<file path="config.mk">
export PLATFORM = asap7
export DESIGN_NAME = model_transformer_matrix_receiver
export DESIGN_NICKNAME = d
export VERILOG_FILES = /design/src/rtl/model_transformer_matrix_receiver.sv
export SDC_FILE = /design/constraint.sdc
export NUM_CORES = 2
export LEC_CHECK = 0
export ABC_AREA = 1
export BUFFER_PORTS_ARGS = -buffer_cell BUFx3_ASAP7_75t_R
export CAP_MARGIN = 0
export CELL_PAD_IN_SITES_DETAIL_PLACEMENT = 1
export CELL_PAD_IN_SITES_GLOBAL_PLACEMENT = 1
export CORE_UTILIZATION = 44
export CORNER = TC
export DETAILED_ROUTE_END_ITERATION = 6
export HOLD_SLACK_MARGIN = 15.0
export PLACE_DENSITY = 0.87
export SYNTH_ARGS = -nofsm -noshare
export SYNTH_HDL_FRONTEND = slang
export SYNTH_SLANG_ARGS = --single-unit
export TNS_END_PERCENT = 5
</file>
<file path="constraint.sdc">
# times in ps, capacitances in fF
create_clock -name CLK -period 870 [get_ports CLK]
set_input_delay 130.5 -clock CLK [delete_from_list [all_inputs] [get_ports CLK]]
set_output_delay 130.5 -clock CLK [all_outputs]
set_load 5 [all_outputs]
</file>
<file path="src/rtl/model_transformer_matrix_receiver.sv">
// Receives an L x X matrix one element at a time using a request/strobe handshake.
// Accepted elements are stored in a row-major buffer, summed, and can be read back by index.
module model_transformer_matrix_receiver #(
    parameter int DATA_SIZE = 64,
    parameter int L_MAX     = 4,
    parameter int X_MAX     = 4
) (
    input  logic                 CLK,
    input  logic                 RST,
    input  logic                 START,
    output logic                 READY,
    output logic                 ERROR,
    input  logic [DATA_SIZE-1:0] SIZE_L_IN,
    input  logic [DATA_SIZE-1:0] SIZE_X_IN,
    input  logic [DATA_SIZE-1:0] DATA_IN,
    input  logic                 DATA_IN_L_ENABLE,
    input  logic                 DATA_IN_X_ENABLE,
    output logic                 DATA_OUT_L_ENABLE,
    output logic                 DATA_OUT_X_ENABLE,
    output logic [DATA_SIZE-1:0] SUM_OUT,
    input  logic [DATA_SIZE-1:0] RD_L,
    input  logic [DATA_SIZE-1:0] RD_X,
    output logic [DATA_SIZE-1:0] RD_DATA
);

    localparam int DEPTH = L_MAX * X_MAX;
    localparam int AW    = (DEPTH > 1) ? $clog2(DEPTH) : 1;
    localparam int IW    = (L_MAX > 1) ? $clog2(L_MAX) : 1;
    localparam int JW    = (X_MAX > 1) ? $clog2(X_MAX) : 1;

    typedef enum logic [1:0] {
        IDLE,
        REQUEST,
        WAIT_ELEMENT,
        ENDER
    } state_t;

    state_t               state;
    logic [DATA_SIZE-1:0] size_l;
    logic [DATA_SIZE-1:0] size_x;
    logic [IW-1:0]        row_idx;
    logic [JW-1:0]        col_idx;
    logic [DATA_SIZE-1:0] buffer [DEPTH];

    logic                 size_bad;
    logic                 last_col;
    logic                 last_row;
    logic                 marker_bad;
    logic                 accept;
    logic                 rd_in_range;
    logic [AW-1:0]        wr_addr;
    logic [AW-1:0]        rd_addr;

    assign size_bad = (SIZE_L_IN == '0) || (SIZE_X_IN == '0) ||
                      (SIZE_L_IN > DATA_SIZE'(L_MAX)) || (SIZE_X_IN > DATA_SIZE'(X_MAX));

    assign last_col   = (DATA_SIZE'(col_idx) == size_x - DATA_SIZE'(1));
    assign last_row   = (DATA_SIZE'(row_idx) == size_l - DATA_SIZE'(1));
    assign marker_bad = (DATA_IN_L_ENABLE != (col_idx == '0));
    assign accept     = (state == WAIT_ELEMENT) && DATA_IN_X_ENABLE;

    // Buffer rows are X_MAX apart regardless of the active X, so readback indexing is fixed.
    assign wr_addr     = AW'(row_idx) * AW'(X_MAX) + AW'(col_idx);
    assign rd_in_range = (RD_L < DATA_SIZE'(L_MAX)) && (RD_X < DATA_SIZE'(X_MAX));
    assign rd_addr     = AW'(RD_L) * AW'(X_MAX) + AW'(RD_X);

    always_ff @(posedge CLK) begin
        if (accept) begin
            buffer[wr_addr] <= DATA_IN;
        end
    end

    always_ff @(posedge CLK or posedge RST) begin
        if (RST) begin
            RD_DATA <= '0;
        end else begin
            RD_DATA <= rd_in_range ? buffer[rd_addr] : '0;
        end
    end

    always_ff @(posedge CLK or posedge RST) begin
        if (RST) begin
            state             <= IDLE;
            READY             <= 1'b0;
            ERROR             <= 1'b0;
            DATA_OUT_L_ENABLE <= 1'b0;
            DATA_OUT_X_ENABLE <= 1'b0;
            SUM_OUT           <= '0;
            size_l            <= '0;
            size_x            <= '0;
            row_idx           <= '0;
            col_idx           <= '0;
        end else begin
            READY             <= 1'b0;
            DATA_OUT_L_ENABLE <= 1'b0;
            DATA_OUT_X_ENABLE <= 1'b0;
            case (state)
                IDLE: begin
                    if (START) begin
                        size_l  <= SIZE_L_IN;
                        size_x  <= SIZE_X_IN;
                        SUM_OUT <= '0;
                        row_idx <= '0;
                        col_idx <= '0;
                        if (size_bad) begin
                            ERROR <= 1'b1;
                            READY <= 1'b1;
                        end else begin
                            ERROR <= 1'b0;
                            state <= REQUEST;
                        end
                    end
                end
                REQUEST: begin
                    if (DATA_IN_X_ENABLE) begin
                        ERROR <= 1'b1;
                    end
                    DATA_OUT_L_ENABLE <= 1'b1;
                    DATA_OUT_X_ENABLE <= 1'b1;
                    state             <= WAIT_ELEMENT;
                end
                WAIT_ELEMENT: begin
                    // No request is re-issued while waiting; the source may stall indefinitely.
                    if (DATA_IN_X_ENABLE) begin
                        SUM_OUT <= SUM_OUT + DATA_IN;
                        if (marker_bad) begin
                            ERROR <= 1'b1;
                        end
                        if (!last_col) begin
                            col_idx           <= col_idx + JW'(1);
                            DATA_OUT_X_ENABLE <= 1'b1;
                        end else if (!last_row) begin
                            row_idx           <= row_idx + IW'(1);
                            col_idx           <= '0;
                            DATA_OUT_L_ENABLE <= 1'b1;
                            DATA_OUT_X_ENABLE <= 1'b1;
                        end else begin
                            state <= ENDER;
                        end
                    end
                end
                ENDER: begin
                    READY <= 1'b1;
                    state <= IDLE;
                end
                default: state <= IDLE;
            endcase
        end
    end

endmodule

</file>
After elaboration in Yosys (flattened, before gate mapping):

Memory sizes are Yosys's and may differ from the RTL's.
Index checks and enable logic that the tools add are counted.

* flip-flop bits (word level): 266
* bits in writable memories: 1024
* input port bits: 325
* output and inout port bits: 132
* memories: 1

Memories
* buffer: words 16, width 64, rd ports 1, clocked after Yosys merged registers in 0, write ports 1, RTL line 43 `logic [DATA_SIZE-1:0] buffer [DEPTH];`

* add/subtract/negate cells: 7
* order comparisons: 4
* equality and inequality tests: 15
* mux-type cells: 36
* reductions and logical operators: 17

Operators with widths (count)
* $mux W64: 3
* $eq A2 B64 Y1: 2
* $gt A64 B3 Y1 const B: 2
* $logic_not A64 Y1: 2
* $lt A64 B3 Y1 const B: 2
* $pmux W64 S2: 1
* $sub A64 B1 Y64 const B: 2
* $add A64 B64 Y64: 1
* $mux W2: 12
* $ne A2 B2 Y1 const B: 8
* $reduce_and A5 Y1: 3
* $mux W1: 13
* $pmux W2 S2: 2
* $pmux W2 S4: 1
* $pmux W1 S2: 3
* $add A2 B1 Y2 const B: 2
* $add A4 B2 Y4: 1
* $add A4 B4 Y4: 1
* $eq A2 B2 Y1 const B: 2
* $logic_not A2 Y1: 2
* $reduce_and A4 Y1: 1
* $logic_or A1 B1 Y1: 3
* $ne A3 B3 Y1 const B: 1
* $pmux W1 S3: 1
* 7 further kinds: 8

Depth between registers and ports, before layout:

* word-level depth: 7
* gate-level depth with buffers: 19
* depth with buffers taken out: 18

Least setup slack after synthesis:

OpenSTA, ideal clock, no wires.

* path kind: in2reg
* from: input DATA_IN[0]
* to: register SUM_OUT[50]
* library setup time: 26.8 ps
* data arrival time: 463.7 ps
* path slack: 379.5 ps
* stages: 14
* path buffers: 1
* cells stage by stage: BUFx2 INVx1 NOR2x1 FAx1 NOR2x1 OAI21x1 OAI21x1 AO21x1 AO21x1 NAND2x1 OA21x2 OAI21x1 AND2x2 OAI22x1

* cells in the longest elaborated chain, start to end: 3

Ends and longest elaborated chain
* start: declaration: RTL line 15 `input logic [DATA_SIZE-1:0] DATA_IN,`
* $add A64 B64 Y64: RTL line 125 `SUM_OUT <= SUM_OUT + DATA_IN;`
* $mux W64: RTL line 124 `if (DATA_IN_X_ENABLE) begin`
* $pmux W64 S2: RTL line 97 `case (state)`
* end signal: assignment: RTL line 125
* end: declaration: RTL line 20 `output logic [DATA_SIZE-1:0] SUM_OUT,`

Every way passes these cells. The select of a mux whose other input is x is not followed.
A chain may end at the register's enable or synchronous reset.

Worst setup path after layout:

* from: input RD_X[0]
* to: register RD_DATA[10]

* cells in the longest elaborated chain, start to end: 3
* elaborated cells on any way between the ends: 5

Ends and longest elaborated chain
* start: declaration: RTL line 22 `input logic [DATA_SIZE-1:0] RD_X,`
* $lt A64 B3 Y1 / $add A4 B4 Y4 (equally long branches): RTL line 64, 65
* $logic_and A1 B1 Y1 / $mem_v2 Z16 W64 (equally long branches)
* $mux W64 (*): RTL line 77 `RD_DATA <= rd_in_range ? buffer[rd_addr] : '0;`
* end signal: assignment: RTL line 77
* end: declaration: RTL line 23 `output logic [DATA_SIZE-1:0] RD_DATA`

Mark *: on every way between the ends. The rest lies on a longest branch, timed or not.

==> run summary <==
The number of placed instances, taps included, is 8635. After detailed routing, the number of remaining DRC violations is 0. In this run, synthesis produced a sequential element count of 1290.

The area growth from synthesis to final layout is 6.70%, and the clock latency of the later-clocked register in the worst-skew pair is 100 ps. For this block, the initial DRC count from the detailed router was 1509. Counting every instance in the synthesized netlist gives 8033.

The biggest area contributor in the post-synthesis netlist is DFFHQNx1_ASAP7_75t_R. The post-synthesis instance area is 0.00100 mm^2. For the count of synthesis-stage warnings from yosys, the log shows 1.

In this run the core area contains 176 standard-cell rows. The slew at the pin closest to its max-slew limit is 334 ps, and the overall die width is 49.8 um. Fill cells in the final layout number 14500.

The maximum fanout encountered on the critical timing path works out to 133. The netlist uses 41 different library cells. The first global-routing pass estimated 39.6 mm of wire. The finished cells cover 0.00107 mm^2. The signal on the critical path passes through BUFx12, BUFx10, BUFx10, AO21x1, AO21x1, AO21x1, AOI21x1, NOR2x1, NOR2x1.

The async set-reset flop share out of synthesis is 0.206. IR analysis of the VDD net gives a maximum drop of 1.91 mV. Detailed routing placed a total of 3.00 mm of wire on M4. TritonCTS built the clock tree. Number of hold violations in the final report: 0. Die height: 49.8 um.

After clock tree synthesis, the clock-pin slew on the worst setup and hold paths is 20 ps. The flow ran to the end, but the final reports show violations. Setup repair after global routing left no endpoint under its margin.

The routed layout has 71700 vias. The tool flagged a number of max-cap violations equal to 0. The synthesized area per cell was 0.125 um^2; the via density per instance was 8.18. Critical setup path kind: input pin to flip-flop. The H-tree generated during clock tree synthesis spans 3 levels.

For this block, wires on M2 add up to 9.69 mm. The worst endpoint required time was 937 ps; the share of final-layout standard cells stronger than drive strength 1 was 0.152. The arrival time of data at the critical path endpoint was 676 ps; the number of antenna-violating nets in the routed design was 0. The routed design uses 13.4 mm of M3 wire. The final core utilization was 0.472. The post-route fraction of the period consumed by the critical path was 0.700; the number of pins exceeding their max-slew limit in the final report was 32. Excluding fillers, the count of instances in the completed layout stands at 8768. The logs give 0.443 for the initial core utilization and 0.126 for the combined global-route utilization of all metal layers. Total power for the finished layout comes to 3.70 mW. The relative max-transition margin came out at -0.0444. The tree built by TritonCTS fans out to 1290 sinks.

Buffers added to address setup during post-CTS repair amount to 0. In this run the tool buffered the top-level ports with 456 buffer cells. Entering global routing, the biggest net connects 134 pins. The slowest stage of the critical path belongs to the cell BUFx10_ASAP7_75t_R.

In the final design database the tool counted 8596 nets. The number of clock buffers added by TritonCTS is 71. Routed wirelength normalized by instance count: 3.06 um. For this run, the top clock speed supported by timing is 1.64 GHz. The run gives 3 as the buffer levels on the longest clock path. For the wire length after detailed routing, the log shows 26.8 mm.

Ranked by total cell area, the synthesized netlist is headed by DFFHQNx1_ASAP7_75t_R 30%, AO21x1_ASAP7_75t_R 21%, NOR2x1_ASAP7_75t_R 14%, DFFASRHQNx1_ASAP7_75t_R 10%, BUFx2_ASAP7_75t_R 4.6%. The final period demand of the worst path works out to 609 ps. The root buffer cell chosen for the clock tree is BUFx16f_ASAP7_75t_R. For the number of gates resized after CTS, the log shows 0.

For this run, the leading register cell type out of synthesis is DFFHQNx1_ASAP7_75t_R. The stage delay of the slowest cell on the critical path is 93 ps, and the die area is 0.00248 mm^2. Core outline area: 0.00227 mm^2.

Global routing finished with a remaining overflow of 0. The share of synthesized area occupied by flip-flops and latches was 0.398; the summed negative setup slack over all endpoints was 0 ps. STA classifies the critical path endpoint as a flip-flop. The cell that appears most often on the critical path is AO21x1_ASAP7_75t_R. The run gives 0 as the final setup violation count. The number of antenna diodes in the final layout is 0.

For the first-pass iteration count of the detailed router, the log shows 4. The global placement routability congestion is 0.600. In this run the count of I/O pins placed on the die edge is 457. The number of hold buffers added after CTS was 0. The number of global-route vias before repair came out at 68200. The tools report the clock tree skew after final layout as 12.4 ps.

For the static leakage, the log shows 909 nW. The placement-stage cell area is 0.00103 mm^2, and the fraction of post-synthesis cell area in the top cell type by area is 0.297. The worst hold path belongs to the class input pin to flip-flop. The sort of element at the start of the critical path is an input pin. Detailed placement ended at an HPWL of 18.5 mm.

The final reports fail on slew limit. The power per cell area was 3450 mW/mm^2.
## path summary, 6_finish.rpt
path / startpoint / end / slack (ps) / cells after the start
setup / recovery: RD_X[0] / RD_DATA[10] / 261 / 9
hold / removal: SIZE_X_IN[29] / size_x[29] / 50 / 2
setup reg to reg: state[0] / buffer[0][10] / 287 / 9
hold reg to reg: SUM_OUT[46] / SUM_OUT[46] / 58 / 1
max in group asynchronous: RST / RD_DATA[41] / 660 / 3
min in group asynchronous: RST / size_l[16] / 55 / 2
## per-stage QoR
stage | hold slack (ps) | worst slack (ps)
2_1_floorplan | 54.8 | 4.80
3_3_place_gp | 56.2 | 287
3_5_place_dp | 57.7 | 281
4_1_cts | 34.1 | 313
5_1_grt | 37.8 | 285
6_report | 49.8 | 261
## final cells by class
| class | count | area (um^2) | share of cell area |
|---|---|---|---|
| clock buffers | 105 | 34.0 | 0.0317 |
| clock inverters | 25 | 3.95 | 0.00369 |
| inverters | 319 | 14.2 | 0.0132 |
| multi-input cells | 5771 | 543 | 0.506 |
| flip-flops and latches | 1290 | 399 | 0.373 |
| well taps | 441 | 12.9 | 0.0120 |
| tie cells | 266 | 11.6 | 0.0109 |
| repair buffers | 551 | 52.7 | 0.0492 |
## flip-flops by register name, indices dropped and copies added (netlist names)
name,cells
RD_DATA,64
state,2
col_idx,2
size_x,64
size_l,64
SUM_OUT,64
row_idx,2
DATA_OUT_L_ENABLE,1
READY,1
ERROR,1
buffer,1024
DATA_OUT_X_ENABLE,1
## synthesized netlist by cell type (63+ instances only)
library cell / number
AND2x2_ASAP7_75t_R: 247
AO21x1_ASAP7_75t_R: 2359
AOI21x1_ASAP7_75t_R: 241
BUFx2_ASAP7_75t_R: 640
DFFASRHQNx1_ASAP7_75t_R: 266
DFFHQNx1_ASAP7_75t_R: 1024
INVx1_ASAP7_75t_R: 317
NAND2x1_ASAP7_75t_R: 516
NOR2x1_ASAP7_75t_R: 1653
OA211x2_ASAP7_75t_R: 63
OAI21x1_ASAP7_75t_R: 73
OR3x1_ASAP7_75t_R: 79
XNOR2x2_ASAP7_75t_R: 119
XOR2x2_ASAP7_75t_R: 71
## where the power goes
group	total (mW)	leakage (nW)	internal [mW]	switching [mW]
Sequential	1.68	258	1.64	0.0345
Combinational	0.485	593	0.203	0.281
Clock	1.54	57.8	0.882	0.654
Total	3.70	909	2.73	0.970
## per-layer routing
metal	GRT usage	up-vias	part of all wire
M1	-	26800	-
M2	0.289	40400	0.36
M3	0.269	4154	0.50
M4	0.0278	429	0.11
M5	0.0234	6	0.026
M6	0	4	0
M7	0	-	0
## worst max-delay path: cells and delay by family
kind / cells / cell delay (ps)
buffers and inverters: 3 / 194
AND/OR/NAND/NOR: 2 / 40
AO/OA/AOI/OAI: 4 / 114
## kinds of logic after synthesis
logic type,after synthesis,synth area share
adders and majority gates,1,0.000203
and+or+nand+nor,2746,0.248
xor gates and xnor gates,190,0.0304
AOI/OAI and AO/OA,2834,0.262
DFF,1290,0.398
other,1,0.0000436
buffers and inverters,971,0.0617
## placed cells by master (no fill, tap or decap), types with 5 or more instances in the layout
master,synthesis,layout
BUFx2_ASAP7_75t_R,640,12
AO221x1_ASAP7_75t_R,6,6
DFFASRHQNx1_ASAP7_75t_R,266,266
OR3x1_ASAP7_75t_R,79,79
AND5x1_ASAP7_75t_R,6,6
TIEHIx1_ASAP7_75t_R,1,266
BUFx4f_ASAP7_75t_R,2,13
AND3x1_ASAP7_75t_R,55,55
OAI22x1_ASAP7_75t_R,24,24
INVx2_ASAP7_75t_R,2,5
AND4x1_ASAP7_75t_R,9,9
DFFHQNx1_ASAP7_75t_R,1024,1024
AO21x1_ASAP7_75t_R,2359,2359
INVx3_ASAP7_75t_R,0,7
BUFx10_ASAP7_75t_R,0,21
AND2x2_ASAP7_75t_R,247,247
NOR2x2_ASAP7_75t_R,16,16
OA21x2_ASAP7_75t_R,29,29
AO32x1_ASAP7_75t_R,29,29
INVx1_ASAP7_75t_R,317,313
BUFx24_ASAP7_75t_R,0,65
OA211x2_ASAP7_75t_R,63,63
BUFx16f_ASAP7_75t_R,0,9
AO22x1_ASAP7_75t_R,5,5
XNOR2x2_ASAP7_75t_R,119,119
OR5x1_ASAP7_75t_R,18,18
NAND3x1_ASAP7_75t_R,53,53
NOR2x1_ASAP7_75t_R,1653,1653
NAND2x1_ASAP7_75t_R,516,516
BUFx3_ASAP7_75t_R,4,506
AOI21x1_ASAP7_75t_R,241,241
OR4x1_ASAP7_75t_R,39,39
XOR2x2_ASAP7_75t_R,71,71
BUFx6f_ASAP7_75t_R,3,26
NAND2x2_ASAP7_75t_R,19,19
OR2x2_ASAP7_75t_R,15,15
NOR3x1_ASAP7_75t_R,20,20
OAI21x1_ASAP7_75t_R,73,73
(Power assumes the default switching activity.)
